`config.mk`:
```
export PLATFORM = asap7
export DESIGN_NAME = ddr3_cmd_ctrl
export DESIGN_NICKNAME = d
export VERILOG_FILES = /design/src/rtl/ddr3_cmd_ctrl.sv
export SDC_FILE = /design/constraint.sdc
export NUM_CORES = 1
export LEC_CHECK = 0
export ABC_AREA = 1
export BUFFER_PORTS_ARGS = -buffer_cell BUFx4_ASAP7_75t_R
export CELL_PAD_IN_SITES_DETAIL_PLACEMENT = 0
export CELL_PAD_IN_SITES_GLOBAL_PLACEMENT = 1
export CORE_UTILIZATION = 51
export CORNER = TC
export CTS_CLUSTER_DIAMETER = 20
export CTS_CLUSTER_SIZE = 14
export DETAILED_ROUTE_END_ITERATION = 12
export GPL_TIMING_DRIVEN = 0
export PLACE_DENSITY_LB_ADDON = 0.1
export REMOVE_ABC_BUFFERS = 1
export SLEW_MARGIN = 5
export SYNTH_ARGS = -nofsm -noshare
export SYNTH_HDL_FRONTEND = slang
export SYNTH_SLANG_ARGS = --single-unit
export TNS_END_PERCENT = 50
```
`constraint.sdc`:
```
# times in ps, capacitances in fF
create_clock -name clk -period 1937 [get_ports clk]
set_input_delay 387.4 -clock clk [delete_from_list [all_inputs] [get_ports clk]]
set_output_delay 387.4 -clock clk [all_outputs]
set_load 10 [all_outputs]
```
`src/rtl/ddr3_cmd_ctrl.sv`:
```
// ddr3_cmd_ctrl
//   Host-side DDR3 initiator. Turns single BL8 read/write requests into closed-page
//   ACT -> RD/WR -> PRE command sequences and inserts periodic auto-refresh.
//   Data path is an SDR abstraction: two beats per clk, four clks per BL8.
//
// Ports
//   clk, reset            clock, asynchronous active-high reset
//   req_valid/req_ready   request handshake (one outstanding request)
//   req_we                1 = write, 0 = read
//   req_addr              {ba, row, col}
//   req_wdata             BL8 write data, beat0 in LSBs
//   rd_valid/rd_data      one-cycle pulse with BL8 read data, beat0 in LSBs
//   ddr_rst_n             memory reset
//   ras_n/cas_n/we_n      command pins
//   ba, addr              bank and row/column address (A10=0 on RD/WR/PRE)
//   dq_out/dq_oe          write beats {odd,even} and drive enable
//   dq_in                 read beats {odd,even}
//   odt                   on-die termination
module ddr3_cmd_ctrl #(
    parameter int unsigned BA_W   = 3,
    parameter int unsigned ROW_W  = 14,
    parameter int unsigned COL_W  = 10,
    parameter int unsigned DQ_W   = 8,
    parameter int unsigned T_RST  = 200,
    parameter int unsigned T_RCD  = 5,
    parameter int unsigned T_RAS  = 15,
    parameter int unsigned T_RP   = 5,
    parameter int unsigned CL     = 5,
    parameter int unsigned CWL    = 5,
    parameter int unsigned T_WR   = 6,
    parameter int unsigned T_REFI = 780,
    parameter int unsigned T_RFC  = 44
) (
    input  logic                        clk,
    input  logic                        reset,
    input  logic                        req_valid,
    output logic                        req_ready,
    input  logic                        req_we,
    input  logic [BA_W+ROW_W+COL_W-1:0] req_addr,
    input  logic [8*DQ_W-1:0]           req_wdata,
    output logic                        rd_valid,
    output logic [8*DQ_W-1:0]           rd_data,
    output logic                        ddr_rst_n,
    output logic                        ras_n,
    output logic                        cas_n,
    output logic                        we_n,
    output logic [BA_W-1:0]             ba,
    output logic [ROW_W-1:0]            addr,
    output logic [2*DQ_W-1:0]           dq_out,
    output logic                        dq_oe,
    input  logic [2*DQ_W-1:0]           dq_in,
    output logic                        odt
);

    localparam int unsigned CNT_W = 16;
    localparam int unsigned REF_W = $clog2(T_REFI);

    // Sequence timing is expressed in "decision cycles": cnt value of the cycle whose
    // combinational result becomes visible on the pins one clk later. cnt is 0 in the
    // cycle after the accepting edge, so ACT is decided at 0 and visible at E+1.
    localparam int unsigned WR_PRE_I = T_RCD + CWL + 3 + T_WR + 1;
    localparam int unsigned RD_PRE_I = T_RCD + CL + 4;

    localparam logic [CNT_W-1:0] RST_END  = CNT_W'(T_RST);
    localparam logic [CNT_W-1:0] RCD_END  = CNT_W'(T_RCD);
    localparam logic [CNT_W-1:0] WR_BEAT0 = CNT_W'(T_RCD + CWL);
    localparam logic [CNT_W-1:0] WR_BEAT3 = CNT_W'(T_RCD + CWL + 3);
    localparam logic [CNT_W-1:0] RD_CAP0  = CNT_W'(T_RCD + CL + 1);
    localparam logic [CNT_W-1:0] RD_CAP3  = CNT_W'(T_RCD + CL + 4);
    localparam logic [CNT_W-1:0] WR_PRE   = CNT_W'((T_RAS > WR_PRE_I) ? T_RAS : WR_PRE_I);
    localparam logic [CNT_W-1:0] RD_PRE   = CNT_W'((T_RAS > RD_PRE_I) ? T_RAS : RD_PRE_I);
    localparam logic [CNT_W-1:0] RP_END   = CNT_W'(T_RP);
    localparam logic [CNT_W-1:0] RFC_END  = CNT_W'(T_RFC);
    localparam logic [REF_W-1:0] REFI_END = REF_W'(T_REFI - 1);

    localparam logic [2:0] CMD_NOP = 3'b111;
    localparam logic [2:0] CMD_ACT = 3'b011;
    localparam logic [2:0] CMD_RD  = 3'b101;
    localparam logic [2:0] CMD_WR  = 3'b100;
    localparam logic [2:0] CMD_PRE = 3'b010;
    localparam logic [2:0] CMD_REF = 3'b001;

    typedef enum logic [2:0] {
        StRstWait,
        StIdle,
        StAct,
        StTrcd,
        StData,
        StTrp,
        StTrfc
    } state_e;

    state_e                 state_q, state_d;
    logic [CNT_W-1:0]       cnt_q, cnt_d;
    logic [REF_W-1:0]       ref_cnt_q, ref_cnt_d;
    logic                   ref_pending_q, ref_pending_d;

    logic                   acc_we_q, acc_we_d;
    logic [BA_W-1:0]        acc_ba_q, acc_ba_d;
    logic [ROW_W-1:0]       acc_row_q, acc_row_d;
    logic [COL_W-1:0]       acc_col_q, acc_col_d;
    logic [8*DQ_W-1:0]      wdata_q, wdata_d;
    logic [8*DQ_W-1:0]      rd_buf_q, rd_buf_d;

    logic [2:0]             cmd_q, cmd_d;
    logic [BA_W-1:0]        ba_q, ba_d;
    logic [ROW_W-1:0]       addr_q, addr_d;
    logic [2*DQ_W-1:0]      dq_out_q, dq_out_d;
    logic                   dq_oe_q, dq_oe_d;
    logic                   odt_q, odt_d;
    logic                   rd_valid_q, rd_valid_d;
    logic [8*DQ_W-1:0]      rd_data_q, rd_data_d;

    logic [CNT_W-1:0]       pre_at;

    assign pre_at = acc_we_q ? WR_PRE : RD_PRE;

    always_comb begin
        state_d       = state_q;
        cnt_d         = cnt_q + CNT_W'(1);
        ref_cnt_d     = ref_cnt_q;
        ref_pending_d = ref_pending_q;
        acc_we_d      = acc_we_q;
        acc_ba_d      = acc_ba_q;
        acc_row_d     = acc_row_q;
        acc_col_d     = acc_col_q;
        wdata_d       = wdata_q;
        rd_buf_d      = rd_buf_q;
        cmd_d         = CMD_NOP;
        ba_d          = '0;
        addr_d        = '0;
        dq_out_d      = '0;
        dq_oe_d       = 1'b0;
        odt_d         = 1'b0;
        rd_valid_d    = 1'b0;
        rd_data_d     = rd_data_q;
        req_ready     = 1'b0;

        unique case (state_q)
            StRstWait: begin
                if (cnt_q == RST_END) begin
                    state_d = StIdle;
                end
            end
            StIdle: begin
                req_ready = !ref_pending_q;
                if (ref_pending_q) begin
                    cmd_d         = CMD_REF;
                    ref_pending_d = 1'b0;
                    state_d       = StTrfc;
                    cnt_d         = '0;
                end else if (req_valid) begin
                    acc_we_d  = req_we;
                    acc_ba_d  = req_addr[ROW_W+COL_W +: BA_W];
                    acc_row_d = req_addr[COL_W +: ROW_W];
                    acc_col_d = req_addr[COL_W-1:0];
                    wdata_d   = req_wdata;
                    state_d   = StAct;
                    cnt_d     = '0;
                end
            end
            StAct: begin
                cmd_d   = CMD_ACT;
                ba_d    = acc_ba_q;
                addr_d  = acc_row_q;
                state_d = StTrcd;
            end
            StTrcd: begin
                if (cnt_q == RCD_END) begin
                    cmd_d   = acc_we_q ? CMD_WR : CMD_RD;
                    ba_d    = acc_ba_q;
                    addr_d  = {{(ROW_W-COL_W){1'b0}}, acc_col_q};
                    state_d = StData;
                end
            end
            StData: begin
                if (acc_we_q && cnt_q >= WR_BEAT0 && cnt_q <= WR_BEAT3) begin
                    // Write data drains from the low end, one beat pair per clk.
                    dq_out_d = wdata_q[2*DQ_W-1:0];
                    wdata_d  = {{(2*DQ_W){1'b0}}, wdata_q[8*DQ_W-1:2*DQ_W]};
                    dq_oe_d  = 1'b1;
                    odt_d    = 1'b1;
                end
                if (!acc_we_q && cnt_q >= RD_CAP0 && cnt_q <= RD_CAP3) begin
                    // Shift in from the top so beat0 lands in the LSBs after four captures.
                    rd_buf_d = {dq_in, rd_buf_q[8*DQ_W-1:2*DQ_W]};
                    if (cnt_q == RD_CAP3) begin
                        rd_data_d  = rd_buf_d;
                        rd_valid_d = 1'b1;
                    end
                end
                if (cnt_q == pre_at) begin
                    cmd_d   = CMD_PRE;
                    ba_d    = acc_ba_q;
                    state_d = StTrp;
                    cnt_d   = '0;
                end
            end
            StTrp: begin
                if (cnt_q == RP_END) begin
                    state_d = StIdle;
                end
            end
            StTrfc: begin
                if (cnt_q == RFC_END) begin
                    state_d = StIdle;
                end
            end
            default: begin
                state_d = StRstWait;
            end
        endcase

        // Free-running refresh interval; a fresh expiry wins over a same-cycle clear.
        if (state_q != StRstWait) begin
            if (ref_cnt_q == REFI_END) begin
                ref_cnt_d     = '0;
                ref_pending_d = 1'b1;
            end else begin
                ref_cnt_d = ref_cnt_q + REF_W'(1);
            end
        end
    end

    always_ff @(posedge clk or posedge reset) begin
        if (reset) begin
            state_q       <= StRstWait;
            cnt_q         <= '0;
            ref_cnt_q     <= '0;
            ref_pending_q <= 1'b0;
            acc_we_q      <= 1'b0;
            acc_ba_q      <= '0;
            acc_row_q     <= '0;
            acc_col_q     <= '0;
            wdata_q       <= '0;
            rd_buf_q      <= '0;
            cmd_q         <= CMD_NOP;
            ba_q          <= '0;
            addr_q        <= '0;
            dq_out_q      <= '0;
            dq_oe_q       <= 1'b0;
            odt_q         <= 1'b0;
            rd_valid_q    <= 1'b0;
            rd_data_q     <= '0;
        end else begin
            state_q       <= state_d;
            cnt_q         <= cnt_d;
            ref_cnt_q     <= ref_cnt_d;
            ref_pending_q <= ref_pending_d;
            acc_we_q      <= acc_we_d;
            acc_ba_q      <= acc_ba_d;
            acc_row_q     <= acc_row_d;
            acc_col_q     <= acc_col_d;
            wdata_q       <= wdata_d;
            rd_buf_q      <= rd_buf_d;
            cmd_q         <= cmd_d;
            ba_q          <= ba_d;
            addr_q        <= addr_d;
            dq_out_q      <= dq_out_d;
            dq_oe_q       <= dq_oe_d;
            odt_q         <= odt_d;
            rd_valid_q    <= rd_valid_d;
            rd_data_q     <= rd_data_d;
        end
    end

    assign {ras_n, cas_n, we_n} = cmd_q;
    assign ba        = ba_q;
    assign addr      = addr_q;
    assign dq_out    = dq_out_q;
    assign dq_oe     = dq_oe_q;
    assign odt       = odt_q;
    assign rd_valid  = rd_valid_q;
    assign rd_data   = rd_data_q;
    assign ddr_rst_n = (state_q != StRstWait);

endmodule

```
# --- Word level (Yosys, flattened, before mapping) ---
# Index checks and enable logic that the tools add are counted.
# W data, S select, Z words.
totals:
  ramBits: 0
  latchBits: 0
  output_inout_bits: 105
  memories: 0
  regBits: 288
  mem_bits_ro: 0
  in_bits: 111
op_classes:
  mux: 39
  n_bitwise: 1
  n_div: 0
  shifts: 0
  n_addsub: 2
  multipliers: 0
  eq_ne: 21
  n_reduce_logical: 14
  n_lt_le_gt_ge: 4
op_table:
  columns: ["op", "n"]
  rows:
  - ["$mux W64", 3]
  - ["$pmux W64 S2", 1]
  - ["$mux W16", 5]
  - ["$mux W3", 11]
  - ["$ge A16 B4 Y1 const B", 2]
  - ["$le A16 B4 Y1 const B", 2]
  - ["$pmux W16 S2", 1]
  - ["$pmux W14 S2", 1]
  - ["$pmux W3 S7", 1]
  - ["$mux W10", 2]
  - ["$add A16 B1 Y16 const B", 1]
  - ["$eq A16 B3 Y1 const B", 1]
  - ["$eq A16 B4 Y1 const B", 1]
  - ["$eq A16 B5 Y1", 1]
  - ["$eq A16 B6 Y1 const B", 1]
  - ["$eq A16 B8 Y1 const B", 1]
  - ["$ne A2 B2 Y1 const B", 8]
  - ["$pmux W3 S4", 1]
  - ["$add A10 B1 Y10 const B", 1]
  - ["$eq A10 B10 Y1 const B", 1]
  - ["$mux W1", 10]
  - ["$eq A3 B3 Y1 const B", 3]
  - ["$pmux W3 S3", 1]
  - ["$eq A3 B2 Y1 const B", 2]
  - ["14 further kinds", 19]

# --- Longest topological paths before layout ---
# Gate-level depths: netlist of run 1.
depth:
  depth_word: 5
  mapped_depth: 11
  depth_no_buf: 10

# --- Worst setup path after synthesis of run 1 ---
# OpenSTA, ideal clock, no wires.
synth_path:
  path_kind: "flip-flop to output port"
  startpoint: "register state_q[1]"
  endpoint: "output port req_ready"
  path_stages_with_launch: 5
  t_arrival_ps: 190.1
  slack_ps: 1359.5
  cell_sequence: "DFFASRHQNx1 > INVx1 > NOR2x1 > AND3x1 > BUFx2"
synth_between:
  elab_chain_cells: 2
synth_rtl:
  columns: ["item", "line", "text"]
  rows:
  - ["start, declared", "93", "state_e state_q, state_d;"]
  - ["start signal, assigned", "227", "state_q <= StRstWait;"]
  - ["start signal, assigned", "246", "state_q <= state_d;"]
  - ["$eq A3 B1 Y1", "139", "unique case (state_q)"]
  - ["$mux W1", "139", null]
  - ["end, declared", "37", "output logic req_ready,"]
# Every way passes these cells.

# --- Worst setup path after layout of run 1 ---
# Ends and elaborated chain as after synthesis.

==> impl_metrics.json, run 1 <==
{
  "status": "finished clean",
  "die_w_um": 21.3,
  "die-height_um": 21.3,
  "wl_per_cell_um": 1.95,
  "grt.total_usage_pct": 9.71,
  "die-area_sq_um": 452,
  "post-dp-hpwl_um": 2530,
  "synth.yosys.seq_area_share_pct": 54.5,
  "worstHoldPathType": "reg2reg",
  "maxClockFrequency_ghz": 1.40,
  "crit_type": "reg2out",
  "grt_setup_unrepaired": "no",
  "worst_clock_skew_ps": 7.13,
  "p_leak_nw": 198,
  "cp-end-kind": "primary output",
  "grt_pass1_wl_um": 5830,
  "arrival_ps": 326,
  "final-setup-viol-count": 0,
  "library_cells_used_by_synthesis": 36,
  "startpoint_type": "register",
  "htree_num_levels": 1,
  "residual_drc": 0,
  "timing.critical_path.required_ps": 1550,
  "reg2regPathDepth": 7,
  "grt_pass1_vias": 11500,
  "final_hold_viol_count": 0,
  "clkTransAtPathRegs_ps": 19,
  "grt_start_max_net_pins": 54,
  "globalRoutem2Util_pct": 23.2,
  "power.ir.vdd_worst_mv": 0.410,
  "synth_seq_cells": 272,
  "route.detailed.vias_per_inst": 6.63,
  "netlist.top_cell.by_area": "DFFASRHQNx1",
  "timing.hold.ws_ps": 53.3,
  "final.setup.tns_ps": 0,
  "cts-hold-fix-buffers": 0,
  "cts_repair_resize_count": 0,
  "numCtsBuffers": 23,
  "synth_top_cell_area_share_pct": 54.5,
  "num_antenna_cells": 0,
  "rr_endpoint": "rd_buf_q[33]",
  "maxSlewHeadroom_pct": 11.1,
  "grt_util_m4_pct": 2.81,
  "ys.warnings.count": 1,
  "timing.final.crit_share_pct": 36.8,
  "route.final.wire_length_um": 3630,
  "grt_overflow_total": 0,
  "place.port_buffers": 215,
  "postCtsSetupRepairBufs": 0,
  "clk_path_buf_depth": 3,
  "area_delta_synth_final_pct": 21.6,
  "period_needed_ps": 713,
  "gp_congestion": 0.547,
  "root_buffer": "BUFx4",
  "gr-max-usage-layer": "M2",
  "m3_usage_pct": 19.0,
  "worstHoldEndpoint": "addr[1]",
  "design.core.area_sq_um": 369,
  "dr_total_vias": 12300,
  "r2r_start": "state_q[2]",
  "detailedRoute.firstIterationViolations": 299,
  "final-max-slew-violation-count": 0,
  "max_cap_violations": 0,
  "worst_skew_pair.late_latency_ps": 97,
  "numClockSinks": 272,
  "crit_path_max_fanout": 7,
  "design.portCount": 216,
  "worst_hold_startpoint": "acc_col_q[1]",
  "antenna_nets_post_route": 0,
  "reg2reg_slack_ps": 1232,
  "synth_area_leaders": "DFFASRHQNx1 54%, OAI21x1 6.8%, AO21x1 6.7%",
  "syn_avg_cell_area_sq_um": 0.150,
  "syn_area_sq_um": 189,
  "dr.pass1.iters": 4,
  "final_net_count": 1830,
  "synthesized_instance_count": 1266,
  "worst_margin_slew_ps": 285,
  "finish.utilization_pct": 62.5,
  "core.rowCount": 71,
  "floorplan.initialDensity_pct": 51.4,
  "hold_depth": 1,
  "layout-drive-gt1-share_pct": 22.2,
  "power_per_cell_area_nw_per_um2": 929,
  "cts_tree": "done"
}
==> layout by cell type, fill, tap and decap left out, types with 26 or more instances in the layout <==
cell type and n:
INVx1 197, AND2x2 26, AND3x1 51, NAND2x1 94, DFFASRHQNx1 272, AO21x1 144
OA21x2 51, OR3x1 54, OAI21x1 110, TIEHIx1 272, NOR2x1 101, BUFx4 218
==> worst max-delay path by stage <==
stage	startpoint	to	cells past startpoint
6_report	state_q[1]	req_ready	4
5_1_grt	state_q[2]	rd_buf_q[28]	7
4_1_cts	state_q[1]	req_ready	4
3_5_place_dp	req_valid	wdata_q[7]	9
3_3_place_gp	reset	cmd_q[1]	2
2_1_floorplan	reset	cmd_q[0]	1
==> sequential cells by signal, indices dropped and copies added (netlist names), 3 cells and up <==
signal	count
cnt_q	16
rd_data	64
addr	14
dq_out	16
ba	3
ref_cnt_q	10
cmd_q	3
acc_col_q	10
wdata_q	64
rd_buf_q	48
acc_ba_q	3
state_q	3
acc_row_q	14
==> critical path: stages (launching register included) <==
cell	delay, ps
DFFASRHQNx1	76
INVx1	31
NOR2x1	25
AND3x1	47
BUFx4	47
==> kinds of logic after synthesis <==
group	after synthesis	synth area share (%)
flops	272	54.5
xor+xnor	6	0.508
buf+inv	283	8.45
other cells	1	0.0231
simple gates	360	17.6
compound gates	344	19.0
==> final cells by class <==
type                            instances  area (sq um)
Tap cell                              142          4.14
Tie cell                              272          11.9
Sequential cell                       272           103
Timing Repair Buffer                  233          27.6
Fill cell                            2008           138
Inverter                              207          9.26
Clock buffer                           23          3.81
Clock inverter                          1         0.321
Multi-Input combinational cell        710          70.2
==> metal layers <==
| layer | vias up | wire length, um |
|---|---|---|
| M1 | 4646 | - |
| M2 | 6911 | 1370 |
| M3 | 613 | 1740 |
| M4 | 160 | 336 |
| M5 | 0 | 177 |
| M6 | 0 | 0 |
| M7 | - | 0 |
==> cell usage after synthesis <==
cell,instances
XNOR2x2,1
INVx1,200
AO22x1,4
OAI22x1,10
NAND3x1,6
NOR2x2,8
AND2x2,26
OR2x2,1
BUFx4f,2
AND3x4,1
OAI21x1,110
NOR3x1,3
AND3x1,51
BUFx12f,2
NAND2x2,7
BUFx6f,7
AND3x2,1
NAND2x1,94
OR4x1,3
AO221x1,1
BUFx2,44
AOI21x1,11
AND2x4,1
OA211x2,1
INVx2,6
INVx3,1
DFFASRHQNx1,272
BUFx3,21
TIEHIx1,1
NOR2x1,101
OR3x1,54
OA21x2,51
AO22x2,12
AND4x1,3
AO21x1,144
XOR2x2,5
==> through the flow <==
stage / power, mW / setup slack, ps / cell area [sq um] / cells
2_1_floorplan: 0.120 / 514 / 194 / 1461
3_3_place_gp: 0.127 / 182 / 220 / 1818
3_5_place_dp: 0.127 / 1219 / 226 / 1836
4_1_cts: 0.215 / 1218 / 230 / 1860
5_1_grt: 0.221 / 1196 / 230 / 1860
6_report: 0.214 / 1224 / 230 / 1860
==> power by group <==
part           internal, mW  switching, mW
Combinational       0.00738        0.00918
Clock                0.0382         0.0516
Sequential            0.107              0
Total                 0.153         0.0608
Power figures use the tool's default switching activity.
==> inputs of run 2 (changes only) <==
--- a/config.mk
+++ b/config.mk
@@ -9,7 +9,7 @@
 export BUFFER_PORTS_ARGS = -buffer_cell BUFx4_ASAP7_75t_R
 export CELL_PAD_IN_SITES_DETAIL_PLACEMENT = 0
 export CELL_PAD_IN_SITES_GLOBAL_PLACEMENT = 1
-export CORE_UTILIZATION = 51
+export CORE_UTILIZATION = 47
 export CORNER = TC
 export CTS_CLUSTER_DIAMETER = 20
 export CTS_CLUSTER_SIZE = 14
==> constraint.sdc (replaced) <==
# times in ps, capacitances in fF
create_clock -name clk -period 660 [get_ports clk]
set_input_delay 132 -clock clk [delete_from_list [all_inputs] [get_ports clk]]
set_output_delay 132 -clock clk [all_outputs]
set_load 10 [all_outputs]
==> run 2 against run 1 <==
- clock power grew to 2.9 times the previous value
- sequential cell count stayed put
- combinational power grew to 3.0 times the previous value
- clock skew is 0.40 ps higher
- global-route usage is 0.55 points lower
- die area is 7.7% higher
- sequential power grew to 2.9 times the previous value
- highest routed layer unchanged
- critical path depth is 3 higher
- largest power group unchanged
- total power grew to 2.9 times the previous value
- final cell count is 0.48% higher
==> impl_metrics.json, run 2 (synthesized netlist as in run 1, its figures left out) <==
{
  "grt_setup_unrepaired": "no",
  "die_w_um": 22.1,
  "power.ir.vdd_worst_mv": 1.16,
  "crit_path_max_fanout": 50,
  "clkTransAtPathRegs_ps": 18,
  "num_antenna_cells": 0,
  "detail_route.wirelength.m2_um": 1400,
  "floorplan.initialDensity_pct": 47.3,
  "cts_tree": "done",
  "area_delta_synth_final_pct": 22.1,
  "wl_per_cell_um": 1.98,
  "period_needed_ps": 584,
  "grt_pass1_vias": 11400,
  "final-setup-viol-count": 0,
  "grt_pass1_wl_um": 5870,
  "numCtsBuffers": 23,
  "design.portCount": 216,
  "power_per_cell_area_nw_per_um2": 2710,
  "timing.final.crit_share_pct": 88.5,
  "cp-end-kind": "register",
  "timing.critical_path.required_ps": 731,
  "total_power_mw": 0.627,
  "die-area_sq_um": 487,
  "status": "finished clean",
  "htree_num_levels": 1,
  "crit_type": "reg2reg",
  "maxSlewHeadroom_pct": 22.7,
  "post-dp-hpwl_um": 2590,
  "root_buffer": "BUFx4",
  "arrival_ps": 655,
  "die-height_um": 22.1,
  "reg2reg_slack_ps": 76,
  "route.detailed.vias_per_inst": 6.56,
  "worst_margin_slew_ps": 247,
  "core.rowCount": 74,
  "detailedRoute.firstIterationViolations": 226,
  "antenna_nets_post_route": 0,
  "route.final.wire_length_um": 3690,
  "final-max-slew-violation-count": 0,
  "grt_start_max_net_pins": 56,
  "worst_clock_skew_ps": 7.53,
  "reg2regPathDepth": 7,
  "worstHoldPathType": "in2async",
  "max_cap_violations": 0,
  "m3WireLength_um": 1730,
  "grt.total_usage_pct": 9.16,
  "dr.pass1.iters": 4,
  "postCtsSetupRepairBufs": 0,
  "rr_endpoint": "rd_buf_q[26]",
  "finish.utilization_pct": 57.7,
  "numClockSinks": 272,
  "p_leak_nw": 199,
  "final_hold_viol_count": 0,
  "clk_path_buf_depth": 3,
  "place.port_buffers": 215,
  "worst_skew_pair.late_latency_ps": 98,
  "startpoint_type": "register",
  "final_net_count": 1833,
  "residual_drc": 0,
  "grt_overflow_total": 0,
  "design.core.area_sq_um": 400,
  "wl_m4_um": 341,
  "r2r_start": "state_q[2]",
  "most-common-layout-cells": "272 x DFFASRHQNx1, 272 x TIEHIx1, 218 x BUFx4, 197 x INVx1, 144 x AO21x1",
  "maxClockFrequency_ghz": 1.71,
  "gp_congestion": 0.542,
  "layout-drive-gt1-share_pct": 22.4,
  "dr_total_vias": 12300,
  "fillers": 2167
}
==> run 2: cell count changes in the layout (fill, tap and decap cells not counted), sizes merged <==
cell   previous run  this run
BUF             256       258
NAND2           101       102
==> run 2: metrics by stage <==
step	hold slack (ps)	TNS, ps	worst slack [ps]	cell area [sq um]	std cells
5_1_grt	41.2	0	47.0	231	1869
2_1_floorplan	54.8	-67257	-507	194	1461
6_report	50.2	0	75.8	231	1869
4_1_cts	47.5	0	5.13	231	1869
3_3_place_gp	56.5	-145101	-847	221	1824
3_5_place_dp	56.7	-1720	-40.5	227	1844
==> run 2: worst max-delay path: stages, from the launching register on <==
cell	delay, ps
DFFASRHQNx1	96
INVx2	30
AND3x2	81
AND4x1	55
NAND2x2	65
INVx4	92
NAND2x2	69
OAI21x1	31
==> run 2: timing repair <==
item / CTS / global route
resized for setup: 1 / 2
hold buffers: 0 / 0
endpoints found under the setup margin: 48 / 48
pin swaps: 1 / 0
gates cloned: 1 / 0
==> run 2: cell type report <==
| class | count | area, sq um | area share (%) |
|---|---|---|---|
| clock buffers | 23 | 3.81 | 1.65 |
| clock inverters | 1 | 0.321 | 0.139 |
| inverters | 207 | 9.27 | 4.01 |
| multi-input cells | 711 | 70.3 | 30.4 |
| flip-flops and latches | 272 | 103 | 44.6 |
| well taps | 148 | 4.32 | 1.87 |
| tie cells | 272 | 11.9 | 5.15 |
| repair buffers | 235 | 28.1 | 12.2 |
==> run 2: metal layers <==
layer	GRT usage, %	part of all wire (%)
M4	2.72	9.2
M7	0	0
M2	21.9	38
M3	17.7	47
M6	0	0
M5	3.07	5.9
==> run 2: worst max-delay path by stage <==
| stage | depth (start not counted) | endpoint | from |
|---|---|---|---|
| 2_1_floorplan | 1 | cmd_q[0] | reset |
| 3_3_place_gp | 2 | cmd_q[1] | reset |
| 3_5_place_dp | 7 | rd_buf_q[23] | state_q[2] |
| 4_1_cts | 7 | rd_buf_q[26] | state_q[2] |
| 5_1_grt | 7 | rd_buf_q[26] | state_q[2] |
| 6_report | 7 | rd_buf_q[26] | state_q[2] |
==> run 2: power by group <==
part / switching (mW) / internal [mW] / leakage [nW]
combinational: 0.0270 / 0.0224 / 149
sequential: 0 / 0.315 / 44.5
clock: 0.150 / 0.112 / 5.28
total: 0.177 / 0.449 / 199
==> inputs of run 3 (changes only) <==
--- a/config.mk
+++ b/config.mk
@@ -5,7 +5,6 @@
 export SDC_FILE = /design/constraint.sdc
 export NUM_CORES = 1
 export LEC_CHECK = 0
-export ABC_AREA = 1
 export BUFFER_PORTS_ARGS = -buffer_cell BUFx4_ASAP7_75t_R
 export CELL_PAD_IN_SITES_DETAIL_PLACEMENT = 0
 export CELL_PAD_IN_SITES_GLOBAL_PLACEMENT = 1
==> run 3 against run 2 <==
- synthesized cell count down 14%
- global-route usage down 0.43 points
- critical path type is now reg2out
- final cell count down 8.6%
- sequential power up 110%
- register-to-register slack better by 76 ps
- core utilization up 1.8 points
- total power up 130%
- clock skew down 0.080 ps
- count of clock-buffer cells in the layout unchanged
- synthesized area down 6.8%
- die area down 6.2%
- first-iteration DRC count up 28%
==> impl_metrics.json, run 3 <==
{
  "netlist.top_cell.by_area": "DFFASRHQNx1",
  "root_buffer": "BUFx4",
  "maxClockFrequency_ghz": 1.91,
  "die-area_sq_um": 457,
  "syn_area_sq_um": 176,
  "share_clk_of_total_power_pct": 18.4,
  "dr_total_vias": 11300,
  "endpoint": "req_ready",
  "ys.warnings.count": 1,
  "residual_drc": 0,
  "flop_pwr_share_pct": 46.1,
  "worst_skew_pair.late_latency_ps": 96,
  "fillers": 1965,
  "route.final.wire_length_um": 3280,
  "rr_endpoint": "wdata_q[49]",
  "grt_pass1_vias": 10500,
  "timing.critical_path.required_ps": 528,
  "power_per_cell_area_nw_per_um2": 6460,
  "detailedRoute.firstIterationViolations": 289,
  "numClockSinks": 272,
  "wl_per_cell_um": 1.92,
  "cts_tree": "done",
  "gp_congestion": 0.547,
  "grt_start_max_net_pins": 56,
  "grt.total_usage_pct": 8.74,
  "reg2reg_slack_ps": 152,
  "maxSlewHeadroom_pct": 37.1,
  "final_net_count": 1679,
  "crit_path_max_fanout": 20,
  "period_needed_ps": 523,
  "die_w_um": 21.4,
  "final_hold_viol_count": 0,
  "syn_avg_cell_area_sq_um": 0.162,
  "max_cap_violations": 0,
  "post-dp-hpwl_um": 2370,
  "antenna_nets_post_route": 0,
  "synth_seq_cells": 272,
  "reg2regPathDepth": 7,
  "clkTransAtPathRegs_ps": 19,
  "dr.pass1.iters": 4,
  "timing.hold.ws_ps": 54.8,
  "cts-hold-fix-buffers": 0,
  "design.core.area_sq_um": 371,
  "numCtsBuffers": 23,
  "final.setup.tns_ps": 0,
  "power.internal_mw": 0.901,
  "p_leak_nw": 177,
  "synth.yosys.seq_area_share_pct": 58.5,
  "clk_path_buf_depth": 3,
  "layout.area.seq_sq_um": 103,
  "grt_pass1_wl_um": 5320,
  "combPwrFrac_pct": 35.5,
  "ys_top_cells_by_count": "272 x DFFASRHQNx1, 156 x NAND2x1, 133 x INVx1, 112 x OA21x2, 82 x AOI21x1",
  "route.detailed.vias_per_inst": 6.59,
  "cp-startpoint": "state_q[1]",
  "startpoint_type": "register",
  "arrival_ps": 391,
  "floorplan.initialDensity_pct": 47.6,
  "grt_overflow_total": 0,
  "power.ir.vdd_worst_mv": 2.13,
  "worst_margin_slew_ps": 201,
  "layout-drive-gt1-share_pct": 33.3,
  "num_antenna_cells": 0,
  "synth_area_leaders": "DFFASRHQNx1 58%, NAND2x1 7.7%, OA21x2 6.5%",
  "library_cells_used_by_synthesis": 30,
  "postCtsSetupRepairBufs": 0,
  "synthMostInstantiatedCell": "DFFASRHQNx1",
  "sw_frac_of_total_pct": 36.8,
  "synth_top_flop_cell": "DFFASRHQNx1",
  "core.rowCount": 71,
  "cts_repair_resize_count": 0,
  "status": "finished clean",
  "area_delta_synth_final_pct": 25.1,
  "timing.final.crit_share_pct": 79.2,
  "htree_num_levels": 1,
  "worstHoldPathType": "reg2reg",
  "crit_type": "reg2out",
  "synthesized_instance_count": 1090,
  "final-setup-viol-count": 0,
  "power.switching_mw": 0.525,
  "place.port_buffers": 215,
  "grt_setup_unrepaired": "no",
  "synth_top_cell_area_share_pct": 58.5,
  "ys_async_sr_fraction_pct": 100,
  "multi_input_area_sq_um": 62.6,
  "worst_clock_skew_ps": 7.45,
  "final-max-slew-violation-count": 0,
  "die-height_um": 21.4,
  "design.portCount": 216,
  "cp-end-kind": "primary output",
  "r2r_start": "state_q[1]",
  "most-common-layout-cells": "272 x DFFASRHQNx1, 272 x TIEHIx1, 218 x BUFx4, 156 x NAND2x1, 132 x INVx1"
}
## run 3: cell count changes after synthesis, sizes merged, moves of 26 or more
cell	previous run	this run
AOI21	11	82
OAI21	110	9
AO21	144	4
OR3	54	15
INV	207	133
NOR2	109	29
AND3	53	27
OA21	51	112
NAND2	101	157
OA211	1	49
## run 3: worst min-delay path by stage
| stage | cells past startpoint | slack (ps) | start | to |
|---|---|---|---|---|
| 3_5_place_dp | 1 | 57 | wdata_q[32] | wdata_q[32] |
| 4_1_cts | 1 | 55 | acc_row_q[9] | addr[9] |
| 5_1_grt | 2 | 55 | reset | rd_data[54] |
| 6_report | 1 | 55 | acc_row_q[9] | addr[9] |
| 2_1_floorplan | 1 | 55 | wdata_q[16] | wdata_q[16] |
| 3_3_place_gp | 1 | 57 | wdata_q[25] | wdata_q[25] |
## run 3: metrics by stage
stage               cells  power, mW  cell area, sq um  utilization [%]  worst slack [ps]
floorplan            1296       1.06               183                -              -507
detailed placement   1685       1.18               217             58.5               160
global placement     1653       1.16               210             56.5              -814
CTS                  1709       1.44               221             59.6               132
finish               1709       1.43               221             59.6               137
global route         1709       1.48               221             59.6               119
## run 3: power groups by stage
stage               logic (mW)  clock network, mW  registers (mW)
floorplan                0.404                  0           0.658
detailed placement       0.508                  0           0.669
CTS                      0.509              0.268           0.658
global placement         0.490                  0           0.671
finish                   0.506              0.263           0.657
global route             0.531              0.282           0.666
## run 3: area by class of cell
| type | instances | share of cell area (%) |
|---|---|---|
| Sequential cell | 272 | 46.7 |
| Multi-Input combinational cell | 619 | 28.4 |
| Timing Repair Buffer | 247 | 13.1 |
| Tie cell | 272 | 5.39 |
| Inverter | 133 | 2.66 |
| Tap cell | 142 | 1.88 |
| Clock buffer | 23 | 1.72 |
| Clock inverter | 1 | 0.145 |
## run 3: routing by layer
metal / vias up / part of all wire (%) / global-route usage [%] / wire length, um
M5: 0 / 5.1 / 2.76 / 167
M6: 0 / 0 / 0 / 0
M2: 6349 / 37 / 19.7 / 1220
M1: 4219 / - / - / -
M7: - / 0 / 0 / 0
M3: 528 / 49 / 17.8 / 1620
M4: 162 / 8.3 / 2.58 / 273
## run 3: cell families (layout without fill, tap and decap cells)
group	after synthesis	count (layout)	synth area share, %
buffers and inverters	198	404	6.03
AO/OA/AOI/OAI	285	285	18.1
flip-flops	272	272	58.5
XOR/XNOR	11	11	1.00
AND/OR/NAND/NOR	323	323	16.4
other	1	272	0.0248
## run 3: critical path, cell delays in order (launching register included)
cell and delay, ps:
DFFASRHQNx1 96, AND2x2 39, AND3x1 84, BUFx4 67
